This run uses the IHP SG13G2 PDK with a modified .lib file. The gates' delay, capacitance and power values were changed, so the results differ from those of the original IHP SG13G2. The other PDK files (.lef, .gds, wire RC) are unchanged.

<file path="config.mk">
export PLATFORM = ihp-sg13g2
export DESIGN_NAME = sat_counter
export DESIGN_NICKNAME = d
export VERILOG_FILES = /design/src/rtl/count_seq_checker_sat_counter.sv
export SDC_FILE = /design/constraint.sdc
export NUM_CORES = 1
export LEC_CHECK = 0
export BUFFER_PORTS_ARGS = -buffer_cell sg13g2_buf_2
export CORE_AREA = 24 24 87 90
export CTS_BUF_LIST = sg13g2_buf_4 sg13g2_buf_8 sg13g2_buf_16
export DETAILED_ROUTE_END_ITERATION = 16
export DIE_AREA = 0 0 111 114
export GPL_TIMING_DRIVEN = 0
export LIB_FILES = /design/modified/sg13g2_stdcell_typ_1p20V_25C.lib
export PLACE_DENSITY = 0.46
export SLEW_MARGIN = 20
export SYNTH_ARGS = -nofsm -noshare
export SYNTH_HDL_FRONTEND = slang
export SYNTH_SLANG_ARGS = --single-unit
</file>
<file path="constraint.sdc">
create_clock -name clk -period 3 [get_ports clk]
set_input_delay 0.45 -clock clk [delete_from_list [all_inputs] [get_ports clk]]
set_output_delay 0.45 -clock clk [all_outputs]
set_load 0.1 [all_outputs]
</file>
<file path="src/rtl/count_seq_checker_sat_counter.sv">
// Saturating up-counter with synchronous clear; clear together with inc yields 1.
module sat_counter #(
  parameter int unsigned W = 8
) (
  input  logic         clk,
  input  logic         reset,
  input  logic         clear,
  input  logic         inc,
  output logic [W-1:0] count
);

  always_ff @(posedge clk or posedge reset) begin
    if (reset) begin
      count <= '0;
    end else if (clear) begin
      count <= W'(inc);
    end else if (inc && (count != {W{1'b1}})) begin
      count <= count + W'(1);
    end
  end

endmodule

</file>
<file path="ihp-sg13g2_excerpts/config.mk">
# Excerpt of ihp-sg13g2/config.mk
# A value set with ?= is a default, which the design's own settings replace.
export DONT_USE_CELLS += \
sg13g2_lgcp_1 \
sg13g2_sighold \
sg13g2_slgcp_1 \
sg13g2_dfrbp_2
export IO_PLACER_V ?= Metal2
export IO_PLACER_H ?= Metal3
export CORE_MARGIN ?= 17.5
export PLACE_DENSITY ?= 0.65
export MIN_ROUTING_LAYER    ?= Metal2
export MAX_ROUTING_LAYER    ?= Metal5
</file>
<file path="ihp-sg13g2_excerpts/tech.lef">
# Excerpt of ihp-sg13g2/lef/sg13g2_tech.lef
LAYER Metal1
  TYPE ROUTING ;
  DIRECTION HORIZONTAL ;
  PITCH 0.42 ;
  WIDTH 0.16 ;
END Metal1
LAYER Metal2
  TYPE ROUTING ;
  DIRECTION VERTICAL ;
  PITCH 0.48 ;
  WIDTH 0.20 ;
END Metal2
LAYER Metal3
  TYPE ROUTING ;
  DIRECTION HORIZONTAL ;
  PITCH 0.42 ;
  WIDTH 0.20 ;
END Metal3
LAYER Metal4
  TYPE ROUTING ;
  DIRECTION VERTICAL ;
  PITCH 0.48 ;
  WIDTH 0.20 ;
END Metal4
LAYER Metal5
  TYPE ROUTING ;
  DIRECTION HORIZONTAL ;
  PITCH 0.42 ;
  WIDTH 0.20 ;
END Metal5
# Excerpt of ihp-sg13g2/lef/sg13g2_stdcell.lef
SITE CoreSite
  CLASS CORE ;
  SIZE 0.48 BY 3.78 ;
END CoreSite
</file>
<file path="ihp-sg13g2_excerpts/setRC.tcl">
# Excerpt of ihp-sg13g2/setRC.tcl
# Resistance in kohm and capacitance in pF, per um of wire. Final timing uses extracted values instead.
set_layer_rc -layer Metal2 -resistance 2.53519E-03 -capacitance 1.69121E-04
set_layer_rc -layer Metal3 -resistance 1.54329E-03 -capacitance 1.82832E-04
set_layer_rc -layer Metal4 -resistance 6.31424E-04 -capacitance 1.66454E-04
set_layer_rc -layer Metal5 -resistance 6.84051E-04 -capacitance 8.57431E-05
set_wire_rc -signal -resistance 2.07259E-03 -capacitance 1.73072E-04
set_wire_rc -clock -resistance 2.48603E-03 -capacitance 1.44812E-04
</file>
<file path="ihp-sg13g2_excerpts/modified/cells.lib">
/* modified .lib: these are not the original PDK's values */
/* Excerpt of the modified library that the flow read. Cells: for some kinds of gate, the type with
   the most total area after synthesis of run 1. It also covers part of the worst setup path after
   synthesis of run 1. Some of that path's arcs have their delay table, with only the index points
   near the path's slews and loads. Where several tables fit an arc's edges, the slowest sets its
   delay; tables that set no delay on this path are left out. The other tables are samples, cut to
   their first index points. Everything else is left out. */
/* /design/modified/sg13g2_stdcell_typ_1p20V_25C.lib (modified) */
library (sg13g2_stdcell_typ_1p20V_25C) {
  delay_model : table_lookup;
  capacitive_load_unit (1,pf);
  leakage_power_unit : "1pW";
  time_unit : "1ns";
  voltage_unit : "1V";
  nom_voltage : 1.2;
  power_lut_template (POWER_7x7ds1) {
    variable_1 : input_transition_time;
    variable_2 : total_output_net_capacitance;
  }
  lu_table_template (TIMING_DELAY_7x7ds1) {
    variable_1 : input_net_transition;
    variable_2 : total_output_net_capacitance;
  }
  power_lut_template (passive_POWER_7x1ds1) {
    variable_1 : input_transition_time;
  }
  cell (sg13g2_a21oi_1) {
    area : 9.072;
    cell_leakage_power : 83.5682;
    pin (Y) {
      direction : "output";
      function : "!((A1*A2)+B1)";
      timing () {
        related_pin : "A1";
        timing_sense : negative_unate;
        timing_type : combinational;
        cell_rise (TIMING_DELAY_7x7ds1) {
          index_1 ("0.0186, 0.0966, 0.174");
          index_2 ("0.001, 0.0234, 0.039");
          values ( \
            "0.0562922, 0.214444, 0.322483", \
            "0.0871774, 0.253394, 0.361943", \
            "0.104084, 0.286142, 0.396072" \
          );
        }
      }
      internal_power () {
        related_pin : "B1";
        rise_power (POWER_7x7ds1) {
          index_1 ("0.0186, 0.0966, 0.174");
          index_2 ("0.001, 0.0234, 0.039");
          values ( \
            "0.00425523, 0.00510423, 0.00502591", \
            "0.00414244, 0.00463202, 0.00472315", \
            "0.00443464, 0.00448677, 0.00459967" \
          );
        }
      }
    }
    pin (A1) {
      direction : "input";
      capacitance : 0.00247141;
    }
    pin (A2) {
      direction : "input";
      capacitance : 0.00250058;
    }
    pin (B1) {
      direction : "input";
      capacitance : 0.0023602;
    }
  }
  cell (sg13g2_and3_1) {
    area : 12.7008;
    pin (X) {
      direction : "output";
      function : "(A*B*C)";
      timing () {
        related_pin : "B";
        timing_sense : positive_unate;
        timing_type : combinational;
        cell_rise (TIMING_DELAY_7x7ds1) {
          index_1 ("0.3294, 0.6408, 1.263");
          index_2 ("0.001, 0.0234");
          values ( \
            "0.229428, 0.329015", \
            "0.288886, 0.397153", \
            "0.369695, 0.494972" \
          );
        }
      }
    }
    pin (A) {
      direction : "input";
      capacitance : 0.00251036;
    }
    pin (B) {
      direction : "input";
      capacitance : 0.00248927;
    }
    pin (C) {
      direction : "input";
      capacitance : 0.00249726;
    }
  }
  cell (sg13g2_and4_1) {
    area : 14.5152;
    cell_leakage_power : 123.046;
    pin (X) {
      direction : "output";
      function : "(A*B*C*D)";
    }
    pin (A) {
      direction : "input";
      capacitance : 0.00234607;
    }
    pin (B) {
      direction : "input";
      capacitance : 0.00247083;
    }
    pin (C) {
      direction : "input";
      capacitance : 0.00246628;
    }
    pin (D) {
      direction : "input";
      capacitance : 0.00247416;
    }
  }
  cell (sg13g2_buf_8) {
    area : 23.5872;
    cell_leakage_power : 346.345;
    pin (X) {
      direction : "output";
      function : "A";
      timing () {
        related_pin : "A";
        timing_sense : positive_unate;
        timing_type : combinational;
        cell_rise (TIMING_DELAY_7x7ds1) {
          index_1 ("0.0186, 0.0966");
          index_2 ("0.001, 0.1872");
          values ( \
            "0.0933036, 0.214947", \
            "0.156443, 0.280051" \
          );
        }
      }
    }
    pin (A) {
      direction : "input";
      capacitance : 0.00702394;
    }
  }
  cell (sg13g2_dfrbpq_1) {
    area : 48.9888;
    cell_leakage_power : 270.573;
    pin (Q) {
      direction : "output";
      function : "IQ";
      timing () {
        related_pin : "CLK";
        timing_sense : non_unate;
        timing_type : rising_edge;
        cell_rise (TIMING_DELAY_7x7ds1) {
          index_1 ("0.0186, 0.0966");
          index_2 ("0.0648, 0.108, 0.18");
          values ( \
            "0.61287, 0.830437, 1.19294", \
            "0.681856, 0.899566, 1.2623" \
          );
        }
      }
    }
    pin (CLK) {
      direction : "input";
      capacitance : 0.00218805;
      internal_power () {
        rise_power (passive_POWER_7x1ds1) {
          index_1 ("0.0186, 0.0966, 0.174");
          values ( \
            "0.0115991, 0.0111935, 0.0112212" \
          );
        }
      }
    }
    pin (D) {
      direction : "input";
      capacitance : 0.0011215;
    }
    pin (RESET_B) {
      direction : "input";
      capacitance : 0.00401846;
    }
    ff (IQ,IQN) {
      clear : "RESET_B'";
      clocked_on : "CLK";
      next_state : "D";
    }
  }
  cell (sg13g2_inv_1) {
    area : 5.4432;
    cell_leakage_power : 27.7214;
    pin (Y) {
      direction : "output";
      function : "!(A)";
      timing () {
        related_pin : "A";
        timing_sense : negative_unate;
        timing_type : combinational;
        cell_rise (TIMING_DELAY_7x7ds1) {
          index_1 ("0.0186, 0.0966");
          index_2 ("0.001, 0.0234");
          values ( \
            "0.0306414, 0.126496", \
            "0.0593518, 0.189795" \
          );
        }
      }
    }
    pin (A) {
      direction : "input";
      capacitance : 0.00212191;
    }
  }
  cell (sg13g2_mux2_1) {
    area : 18.144;
    cell_leakage_power : 197.071;
    pin (X) {
      direction : "output";
      function : "(!S*A0)+(S*A1)";
      timing () {
        related_pin : "S";
        timing_sense : positive_unate;
        timing_type : combinational;
        when : "(!A0 * A1)";
        cell_fall (TIMING_DELAY_7x7ds1) {
          index_1 ("0.174, 0.3294");
          index_2 ("0.001, 0.0234");
          values ( \
            "0.192826, 0.27376", \
            "0.233305, 0.318296" \
          );
        }
      }
    }
    pin (A0) {
      direction : "input";
      capacitance : 0.0020298;
    }
    pin (A1) {
      direction : "input";
      capacitance : 0.00210577;
    }
    pin (S) {
      direction : "input";
      capacitance : 0.00368673;
    }
  }
  cell (sg13g2_nand3_1) {
    area : 9.072;
    pin (Y) {
      direction : "output";
      function : "!(A*B*C)";
      timing () {
        related_pin : "C";
        timing_sense : negative_unate;
        timing_type : combinational;
        cell_fall (TIMING_DELAY_7x7ds1) {
          index_1 ("0.0186, 0.0966, 0.174");
          index_2 ("0.001, 0.0234");
          values ( \
            "0.0765825, 0.257967", \
            "0.111076, 0.299842", \
            "0.133851, 0.335245" \
          );
        }
      }
    }
    pin (A) {
      direction : "input";
      capacitance : 0.00313895;
    }
    pin (B) {
      direction : "input";
      capacitance : 0.00328034;
    }
    pin (C) {
      direction : "input";
      capacitance : 0.0032473;
    }
  }
  cell (sg13g2_nand4_1) {
    area : 10.8864;
    cell_leakage_power : 49.4488;
    pin (Y) {
      direction : "output";
      function : "!(A*B*C*D)";
      internal_power () {
        related_pin : "D";
        rise_power (POWER_7x7ds1) {
          index_1 ("0.0186, 0.0966, 0.174");
          index_2 ("0.001, 0.0234");
          values ( \
            "0.00424578, 0.00417758", \
            "0.00387796, 0.00402624", \
            "0.00391913, 0.00392499" \
          );
        }
      }
    }
    pin (A) {
      direction : "input";
      capacitance : 0.00312942;
    }
    pin (B) {
      direction : "input";
      capacitance : 0.00328127;
    }
    pin (C) {
      direction : "input";
      capacitance : 0.00330169;
    }
    pin (D) {
      direction : "input";
      capacitance : 0.00326928;
    }
  }
  cell (sg13g2_nor2b_1) {
    area : 9.072;
    cell_leakage_power : 57.3135;
    pin (Y) {
      direction : "output";
      function : "!(A+!B_N)";
      timing () {
        related_pin : "A";
        timing_sense : negative_unate;
        timing_type : combinational;
        cell_rise (TIMING_DELAY_7x7ds1) {
          index_1 ("0.0186, 0.0966, 0.174");
          index_2 ("0.001, 0.0234, 0.039");
          values ( \
            "0.0494508, 0.235323, 0.361558", \
            "0.0815557, 0.284704, 0.4111", \
            "0.0988628, 0.331523, 0.459913" \
          );
        }
      }
    }
    pin (A) {
      direction : "input";
      capacitance : 0.00263113;
    }
    pin (B_N) {
      direction : "input";
      capacitance : 0.00203934;
    }
  }
  cell (sg13g2_o21ai_1) {
    area : 9.072;
    cell_leakage_power : 79.7832;
    pin (Y) {
      direction : "output";
      function : "!((A1+A2)*B1)";
      timing () {
        related_pin : "A1";
        timing_sense : negative_unate;
        timing_type : combinational;
        cell_rise (TIMING_DELAY_7x7ds1) {
          index_1 ("0.0186, 0.0966, 0.174");
          index_2 ("0.001, 0.0234, 0.039");
          values ( \
            "0.0955833, 0.319787, 0.473307", \
            "0.136348, 0.366126, 0.520051", \
            "0.162854, 0.405784, 0.560273" \
          );
        }
      }
    }
    pin (A1) {
      direction : "input";
      capacitance : 0.00310183;
    }
    pin (A2) {
      direction : "input";
      capacitance : 0.00307335;
    }
    pin (B1) {
      direction : "input";
      capacitance : 0.00295286;
    }
  }
  cell (sg13g2_xnor2_1) {
    area : 14.5152;
    cell_leakage_power : 142.18;
    pin (Y) {
      direction : "output";
      function : "!(A^B)";
      timing () {
        related_pin : "A";
        timing_sense : non_unate;
        timing_type : combinational;
        cell_rise (TIMING_DELAY_7x7ds1) {
          index_1 ("0.0186, 0.0966");
          index_2 ("0.001, 0.0234, 0.039");
          values ( \
            "0.0777864, 0.266573, 0.395176", \
            "0.117171, 0.312574, 0.441697" \
          );
        }
      }
    }
    pin (A) {
      direction : "input";
      capacitance : 0.00612775;
    }
    pin (B) {
      direction : "input";
      capacitance : 0.00554626;
    }
  }
}
</file>
Results with the modified .lib:
# Cells and area after synthesis of run 1, for the excerpt's cell types
# synth_cell_usage
cell_type	n	area_um2
dfrbpq_1	8	391.9
a21oi_1	7	63.5
nand4_1	3	32.7
and4_1	2	29.0
and3_1	2	25.4
buf_8	1	23.6
inv_1	4	21.8
mux2_1	1	18.1
nand3_1	2	18.1
nor2b_1	2	18.1
o21ai_1	2	18.1
xnor2_1	1	14.5
other types (6)	9	83.5
total	44	758.4

# Cell delays on the worst setup path before layout of run 1
# No wires, ideal clock.
# synth_path_start
path_type	reg2reg
launch_clock_arrival_ns	0.0000
# synth_arcs
cell_type	arc	edge_in_out	input_slew_ns	load_pF	arc_delay_ns
dfrbpq_1	CLK->Q	rise->rise	0.0000	0.1114	0.8312
and3_1	B->X	rise->rise	0.8300	0.0071	0.3446
buf_8	A->X	rise->rise	0.0847	0.0202	0.1596
nand3_1	C->Y	rise->fall	0.0445	0.0036	0.1098
mux2_1	S->X	fall->fall	0.2190	0.0011	0.2050
# synth_path_end
arrival_time_ns	1.6502
required_ns	2.7720
path_slack_ns	1.1219

Results with the modified .lib:
==> impl_metrics.toml, run 1 <==
[critical_path]
path_cells = "buf_2"
cpPeakStageDelay_ns = 0.47
critPathBufInv = 1
endpoint_kind = "output pin"
critPathArrivalTime_ns = 1.20
slowest_stage = "buf_2"
cp-start-kind = "flop"
crit_required_ns = 2.55
criticalPathCategory = "reg2out"
crit_fanout = 7
path_delay_family = "buffers and inverters"

[floorplan]
chipHeight_um = 114
start_util_pct = 19.9
num_rows = 16
n_tap_cell = 0
die_w_um = 111
core_um2 = 3800
pin_count = 12
dieArea_um2 = 12700

[timing]
setup_tns_ns = 0
tightestPinTransition_ns = 0.368
skew_ns = 0.00129
fanout_violations = 0
setup_viol = 0
max_freq_mhz = 605
hold_viol_final = 0
finalCritPeriodShare_pct = 55.1
final_max_slew_viol_count = 0
slew_headroom_pct = 85.3
worst_hold_slack_ns = 0.463
period_minus_slack_ns = 1.65
worst_slack_ns = 1.35
rsz0062_at_grt = "false"

[global_routing]
antenna_found_initial = 0
grt_pass1_vias = 382
grt-busiest-layer = "Metal2"
gr-usage-metal2_pct = 4.63
grt_pass1_wl_um = 2430
use_metal4_pct = 0
use_metal3_pct = 3.10
grt_max_degree = 9
grt_util_all_layers_pct = 1.88
grt-ovfl-total = 0

[outcome]
status = "completed"

[pwr]
switchingPower_uw = 44.5
clkPwrFrac_pct = 24.8
swShare_pct = 17.8
p_int_uw = 205
p_leak_uw = 0.145
p_per_area_nw_per_um2 = 277
p_comb_share_pct = 11.3
ir_drop_uv = 1160
power_uw = 249
seqPwrFrac_pct = 63.8

[job]
cap_violations = 0

[place]
dp_hpwl_um = 1170
gp_congestion = 0.490
placed_area_um2 = 858
io_buffers = 11
place_ws_ns = 1.58

[layout]
reg_top3 = "count (8)"
drive_gt1_share_pct = 27.6
top_register = "count"
antenna_cells = 0
stdcell_area_um2 = 902
largest_reg_flops = 8
syn_to_final_growth_pct = 18.9
nNetsFinal = 64

[logic_synthesis]
synth_top_area_cell = "dfrbpq_1"
synthFlopType = "dfrbpq_1"
ys.warnings.count = 1
syn_area_per_cell_um2 = 17.2
synthesis.area_um2 = 758
synth-seq-area-share_pct = 51.7
synth_area_leaders = "dfrbpq_1, a21oi_1, nand4_1, and4_1, and3_1"
syn_nets = 48
synth_top_area_share_pct = 51.7
ys_seq_elements = 8
synth_cell_types = 18
ys_top_cells_by_count = "dfrbpq_1, a21oi_1, inv_1"
yosysMostFrequentCell = "dfrbpq_1"
synth_cells = 44

[clocking]
cts_buffer_depth = 2
tritoncts = "done"
clk_pin_slew_worst_paths_ns = 0.06
cts_buffers = 3
cts_resized = 0
cts.htree.levels = 1
insertion_delay_ns = 0.28
hold_buffers = 0
cts.sinks = 8
cts_setup_buffers = 0
clockRootBuffer = "buf_4"

[hold_path]
min_path_type = "in2reg"

[detailed_routing]
vias_per_cell = 6.40
wl_um = 1520
drc = 0
drtIter0Drc = 25
num_vias = 371
ant_nets = 0
firstDrtPassIters = 2
post_drt_wl_per_cell_um = 26.1
-- stage by stage --
step                      instances  util (%)
after global routing             58      23.7
after CTS                        58      23.7
after detailed placement         55      22.6
final                            58      23.7
after floorplan                  44         -
after global placement           55      22.6
-- power by group through the flow --
stage               logic [uW]  clock network, uW  registers [uW]
floorplan                 7.53                  0             175
global placement          28.4                  0             161
detailed placement        28.3                  0             162
CTS                       28.6               64.8             159
global route              29.8               70.7             159
finish                    28.3               62.0             159
-- kinds of logic (layout without fill, tap and decap cells) --
kind of cell              after synthesis  in the layout  synth area share (%)
DFF                                     8              8                  51.7
xor gates and xnor gates                1              1                  1.91
muxes                                   1              1                  2.39
buffers and inverters                   5             19                  5.98
AOI/OAI and AO/OA                      10             10                  12.7
and+or+nand+nor                        19             19                  25.4
-- layout make-up --
cell class / instances / area [um2]
Multi-Input combinational cell: 31 / 321
Sequential cell: 8 / 392
Timing Repair Buffer: 11 / 99.8
Buffer: 1 / 23.6
Fill cell: 270 / 2900
Inverter: 4 / 21.8
Clock buffer: 3 / 43.5
-- path summary, 6_finish.rpt --
check                      slack, ns       end  startpoint  cells past startpoint
hold reg to reg                 0.58  count[2]    count[2]                      1
hold / removal                  0.46  count[7]       clear                      2
setup / recovery                1.35  count[0]    count[0]                      1
min in group asynchronous       0.83  count[0]       reset                      2
max in group asynchronous       2.13  count[4]       reset                      2
setup reg to reg                1.70  count[6]    count[2]                      4
-- cell usage in the layout (no fill, tap or decap), types with 2 or more instances in the layout --
master | synthesis | routed
a21oi_1 | 7 | 7
and3_1 | 2 | 2
and4_1 | 2 | 2
buf_2 | 0 | 11
buf_4 | 0 | 3
dfrbpq_1 | 8 | 8
inv_1 | 4 | 4
nand2_1 | 3 | 3
nand3_1 | 2 | 2
nand4_1 | 3 | 3
nor2b_1 | 2 | 2
nor3_1 | 2 | 2
o21ai_1 | 2 | 2
-- routing by layer --
metal   vias to the layer above  wire [um]
Metal1                      195          -
Metal2                      172        803
Metal3                        4        702
Metal4                        0         10
Metal5                        -          0
No activity file was read; power rests on OpenSTA's default activity.
==> inputs of run 2 (changes only) <==
--- a/config.mk
+++ b/config.mk
@@ -5,6 +5,7 @@
 export SDC_FILE = /design/constraint.sdc
 export NUM_CORES = 1
 export LEC_CHECK = 0
+export ABC_AREA = 1
 export BUFFER_PORTS_ARGS = -buffer_cell sg13g2_buf_2
 export CORE_AREA = 24 24 87 90
 export CTS_BUF_LIST = sg13g2_buf_4 sg13g2_buf_8 sg13g2_buf_16
@@ -12,7 +13,7 @@
 export DIE_AREA = 0 0 111 114
 export GPL_TIMING_DRIVEN = 0
 export LIB_FILES = /design/modified/sg13g2_stdcell_typ_1p20V_25C.lib
-export PLACE_DENSITY = 0.46
+export PLACE_DENSITY = 0.49
 export SLEW_MARGIN = 20
 export SYNTH_ARGS = -nofsm -noshare
 export SYNTH_HDL_FRONTEND = slang
==> constraint.sdc (replaced) <==
create_clock -name clk -period 1.7 [get_ports clk]
set_input_delay 0.255 -clock clk [delete_from_list [all_inputs] [get_ports clk]]
set_output_delay 0.255 -clock clk [all_outputs]
set_load 0.1 [all_outputs]
Results with the modified .lib:
==> run 2 against run 1 <==
Net effect:
- the flow now finishes with violations (setup timing)
- global-route usage increased by 0.33 points
- combinational power grew to 5.5 times the previous value
- sequential cell count did not move
- clock power is 84% higher
- largest cell class is now multi-input combinational cells
- sequential share of layout area decreased by 9.3 points
- utilization is 7.3 points higher
- critical path type is now reg2reg
- wire length rose by 36%
- sequential power rose by 93%
- first-iteration DRC count is 12% higher
==> impl_metrics.toml, run 2 <==
[layout]
final_util_pct = 31.0
final_cell_mix = "buf_1, buf_2, a21oi_1"
top_register = "count"
nNetsFinal = 97
syn_to_final_growth_pct = 36.0
final_common_cell = "buf_1"
multi_input_area_um2 = 464
drive_gt1_share_pct = 39.1
reg_top3 = "count (8)"
largest_reg_flops = 8
antenna_cells = 0
regArea_um2 = 403
fillers = 272

[timing]
rsz0062_at_grt = "true"
final_max_slew_viol_count = 0
skew_ns = 0.00833
max_freq_mhz = 546
worst_hold_slack_ns = 0.307
period_minus_slack_ns = 1.83
hold_viol_final = 0
slew_headroom_pct = 85.6
fanout_violations = 0
setup_viol = 7
setup_tns_ns = -0.694
worst_slack_ns = -0.132
finalCritPeriodShare_pct = 108
tightestPinTransition_ns = 0.360

[critical_path]
crit_fanout = 7
criticalPathCategory = "reg2reg"
crit_required_ns = 1.77
critPathArrivalTime_ns = 1.90
cp-start-kind = "flop"
endpoint_kind = "flop"

[floorplan]
start_util_pct = 22.8
chipHeight_um = 114
pin_count = 12
dieArea_um2 = 12700
core_um2 = 3800
num_rows = 16
die_w_um = 111
n_tap_cell = 0

[clocking]
insertion_delay_ns = 0.28
clockRootBuffer = "buf_4"
clk_pin_slew_worst_paths_ns = 0.06
tritoncts = "done"
cts_buffers = 3
cts.htree.levels = 1
hold_buffers = 0
cts.sinks = 8
cts_buffer_depth = 2

[detailed_routing]
firstDrtPassIters = 3
vias_per_cell = 5.59
post_drt_wl_per_cell_um = 22.3
ant_nets = 0
num_vias = 514
drtIter0Drc = 28
wl_um = 2050
drc = 0

[pwr]
p_per_area_nw_per_um2 = 489
clkPwrFrac_pct = 19.7
ir_drop_uv = 2990
p_comb_share_pct = 27.0
seqPwrFrac_pct = 53.3
p_leak_uw = 0.128
swShare_pct = 27.4
p_int_uw = 419
switchingPower_uw = 158

[logic_synthesis]
syn_area_per_cell_um2 = 13.8
synthesis.area_um2 = 867
synthFlopType = "dfrbpq_1"
ys_top_cells_by_count = "a21oi_1, nor3_1, dfrbpq_1, nor2_1, inv_1"
ys_seq_elements = 8
synth_cell_types = 17
yosysMostFrequentCell = "a21oi_1"
synth_top_area_cell = "dfrbpq_1"
synth_top_area_share_pct = 45.2
synth-seq-area-share_pct = 45.2
synth_cells = 63
synth_area_leaders = "dfrbpq_1, a21oi_1, nor3_1, nor2_1, inv_1"
syn_nets = 67
ys.warnings.count = 1

[global_routing]
grt_pass1_vias = 482
grt_pass1_wl_um = 3000
grt_max_degree = 9
grt_util_all_layers_pct = 2.21
antenna_found_initial = 0
grt-ovfl-total = 0

[hold_path]
min_path_type = "in2reg"

[outcome]
status = "finished with violations"
violations = "setup timing"

[job]
cap_violations = 0

[place]
gp_congestion = 0.489
io_buffers = 11
dp_hpwl_um = 1380
-- run 2: cell types whose count changed in the layout (fill, tap and decap cells not counted), sizes merged --
cell and delta:
nor3 +9, and3 -3, mux2 -1, a221oi -1
inv +6, nor2 +8, nand3 +1, nand2 +2
xnor2 -1, and4 -2, nand4 -2, a21oi +4
buf +14
-- run 2: critical path, stage by stage, from the launching register on --
cell	delay, ns
dfrbpq_2	0.39
nand2_2	0.10
nor3_2	0.22
nand3_1	0.24
nor2_2	0.19
a21oi_2	0.24
nor3_2	0.18
nor2_1	0.07
-- run 2: final timing paths --
kind	start	endpoint	slack, ns	cells after the start
max in group asynchronous	reset	count[1]	1.02	2
min in group asynchronous	reset	count[5]	0.63	2
worst min register to register	count[7]	count[7]	0.57	2
worst max-delay path	count[1]	count[4]	-0.13	7
worst min-delay path	inc	count[7]	0.31	3
worst max register to register	count[1]	count[4]	-0.13	7
-- run 2: layout make-up --
| type | instances | share of cell area, % |
|---|---|---|
| multi-input combinational | 45 | 39.4 |
| sequential | 8 | 34.2 |
| timing repair buffer | 25 | 17.1 |
| inverter | 9 | 4.62 |
| clock buffer | 3 | 3.69 |
| buffer | 1 | 0.615 |
| clock inverter | 1 | 0.462 |
-- run 2: routing by layer --
layer | GRT usage (%) | wire length (um)
Metal3 | 3.81 | 937
Metal5 | 0 | 0
Metal2 | 5.21 | 1100
Metal4 | 0 | 20
-- run 2: stage by stage --
stage | std cells | power, uW | instance area, um2 | setup slack, ns
floorplan | 63 | 419 | 878 | -0.165
global placement | 74 | 447 | 978 | 0.0409
detailed placement | 76 | 449 | 992 | 0.0236
CTS | 81 | 564 | 1050 | 0.0111
global route | 92 | 601 | 1180 | -0.265
finish | 92 | 577 | 1180 | -0.132
-- run 2: what timing repair did --
action / in CTS / in global routing
setup buffers: 1 / 11
gates resized for setup: 0 / 8
pin swaps: 2 / 10
setup endpoints to repair: 3 / 8
-- run 2: power by group through the flow --
stage | clock network [uW] | registers [uW] | logic [uW]
4_1_cts | 118 | 308 | 138
5_1_grt | 126 | 309 | 167
3_5_place_dp | 0 | 312 | 137
6_report | 114 | 307 | 156
3_3_place_gp | 0 | 312 | 135
2_1_floorplan | 0 | 377 | 42.5
-- run 2: cells by family after synthesis --
| logic type | share of synthesized area (%) |
|---|---|
| AO/OA/AOI/OAI | 14.2 |
| buffers and inverters | 6.90 |
| flip-flops | 45.2 |
| AND/OR/NAND/NOR | 33.7 |
==> inputs of run 3 (changes only) <==
--- a/config.mk
+++ b/config.mk
@@ -5,7 +5,6 @@
 export SDC_FILE = /design/constraint.sdc
 export NUM_CORES = 1
 export LEC_CHECK = 0
-export ABC_AREA = 1
 export BUFFER_PORTS_ARGS = -buffer_cell sg13g2_buf_2
 export CORE_AREA = 24 24 87 90
 export CTS_BUF_LIST = sg13g2_buf_4 sg13g2_buf_8 sg13g2_buf_16
@@ -13,7 +12,7 @@
 export DIE_AREA = 0 0 111 114
 export GPL_TIMING_DRIVEN = 0
 export LIB_FILES = /design/modified/sg13g2_stdcell_typ_1p20V_25C.lib
-export PLACE_DENSITY = 0.49
+export PLACE_DENSITY = 0.46
 export SLEW_MARGIN = 20
 export SYNTH_ARGS = -nofsm -noshare
 export SYNTH_HDL_FRONTEND = slang
Results with the modified .lib:
==> run 3 against run 2 <==
Net effect:
- combinational power down 68%
- sequential share of layout area up 9.8 points
- count of clock-buffer cells in the layout unchanged
- die area is the same
- setup slack better by 0.46 ns
- utilization fell by 6.8 points
- sequential power shrank 7.8%
- power down 22%
- register-to-register slack gained 0.59 ns
- critical path depth down 6
- final cell count decreased by 36%
- the flow now finishes without violations
==> impl_metrics.toml, run 3 (synthesized netlist as in run 1, its figures left out) <==
[timing]
period_minus_slack_ns = 1.37
skew_ns = 0.000308
tightestPinTransition_ns = 0.366
max_freq_mhz = 728
finalCritPeriodShare_pct = 80.8
fanout_violations = 0
final_max_slew_viol_count = 0
hold_viol_final = 0
setup_viol = 0
slew_headroom_pct = 85.4
setup_tns_ns = 0
rsz0062_at_grt = "false"
worst_hold_slack_ns = 0.256

[global_routing]
grt-busiest-layer = "Metal2"
use_metal3_pct = 2.16
grt_pass1_vias = 349
grt-ovfl-total = 0
grt_pass1_wl_um = 2260
grt_util_all_layers_pct = 1.73
use_metal4_pct = 0
grt_max_degree = 9
antenna_found_initial = 0
gr-usage-metal2_pct = 5.17

[critical_path]
crit_fanout = 7
ff2ff_setup_slack_ns = 0.46
slowest_stage = "dfrbpq_2"
critPathArrivalTime_ns = 1.12
regToRegStartpoint = "count[3]"
cp-start-kind = "flop"
criticalPathCategory = "reg2out"
endpoint_kind = "output pin"
crit_required_ns = 1.44
worst-path-stages = 1
rr_endpoint = "count[6]"
path_cells = "buf_2"
cpPeakStageDelay_ns = 0.42
rr_worst_depth = 4
path_delay_family = "flip-flops"
critPathBufInv = 1

[floorplan]
dieArea_um2 = 12700
die_w_um = 111
pin_count = 12
chipHeight_um = 114
num_rows = 16
n_tap_cell = 0
start_util_pct = 19.9
core_um2 = 3800

[hold_path]
min_to = "count[7]"
hold_depth = 2
hold_start = "clear"
min_path_type = "in2reg"

[clocking]
hold_buffers = 0
insertion_delay_ns = 0.28
cts.sinks = 8
cts_setup_buffers = 0
cts.htree.levels = 1
cts_buffers = 3
cts_buffer_depth = 2
tritoncts = "done"
cts_resized = 0
clk_pin_slew_worst_paths_ns = 0.06
clockRootBuffer = "buf_4"

[layout]
top_register = "count"
multi_input_area_um2 = 321
fillers = 275
stdcell_area_um2 = 920
final_common_cell = "buf_2"
nNetsFinal = 64
reg_top3 = "count (8)"
drive_gt1_share_pct = 39.0
final_cell_mix = "buf_2, a21oi_1, dfrbpq_2"
largest_reg_flops = 8
regArea_um2 = 405
syn_to_final_growth_pct = 21.3
antenna_cells = 0

[detailed_routing]
wl_um = 1400
ant_nets = 0
drtIter0Drc = 44
post_drt_wl_per_cell_um = 23.7
drc = 0
num_vias = 358
firstDrtPassIters = 4
vias_per_cell = 6.07

[place]
dp_hpwl_um = 1100
placed_area_um2 = 871
gp_congestion = 0.479
io_buffers = 11

[pwr]
p_per_area_nw_per_um2 = 486
ir_drop_uv = 1370
p_leak_uw = 0.143

[job]
cap_violations = 0

[outcome]
status = "completed"
==> run 3: changes by cell type in the layout (fill, tap and decap cells not counted), sizes merged, moves of 2 or more <==
cell / before / now
a21oi: 11 / 7
inv: 10 / 5
and3: 0 / 3
buf: 29 / 15
nand4: 1 / 3
nor2: 9 / 1
and4: 0 / 2
nand2: 5 / 3
nor3: 11 / 2
==> run 3: per-stage QoR <==
stage	std cells	util, %	setup slack, ns	total power [uW]
6_report	59	24.2	0.327	447
5_1_grt	59	24.2	0.266	462
4_1_cts	59	24.2	0.320	451
3_5_place_dp	55	22.9	0.503	337
3_3_place_gp	55	22.9	0.484	337
2_1_floorplan	44	-	0.0273	323
==> run 3: worst max path at each step <==
stage | from | endpoint | slack (ns)
6_report | count[1] | count[1] | 0.33
3_5_place_dp | count[3] | count[6] | 0.50
3_3_place_gp | count[3] | count[1] | 0.48
5_1_grt | count[7] | count[7] | 0.27
2_1_floorplan | count[7] | count[3] | 0.03
4_1_cts | count[1] | count[1] | 0.32
==> run 3: area by class of cell <==
class / instances / area share (%)
buffer: 1 / 2.56
clock buffer: 3 / 4.73
clock inverter: 1 / 0.592
inverter: 4 / 2.37
multi-input combinational: 31 / 34.9
sequential: 8 / 44.0
timing repair buffer: 11 / 10.8
==> run 3: per-layer routing <==
layer   wire (um)  vias up
Metal4         18        0
Metal5          0        -
Metal3        543        2
Metal1          -      195
Metal2        839      161
==> run 3: power by group <==
| part | internal, uW | total [uW] | switching, uW |
|---|---|---|---|
| logic | 13.9 | 49.4 | 35.5 |
| clock network | 76.4 | 115 | 38.3 |
| registers | 277 | 283 | 6.52 |
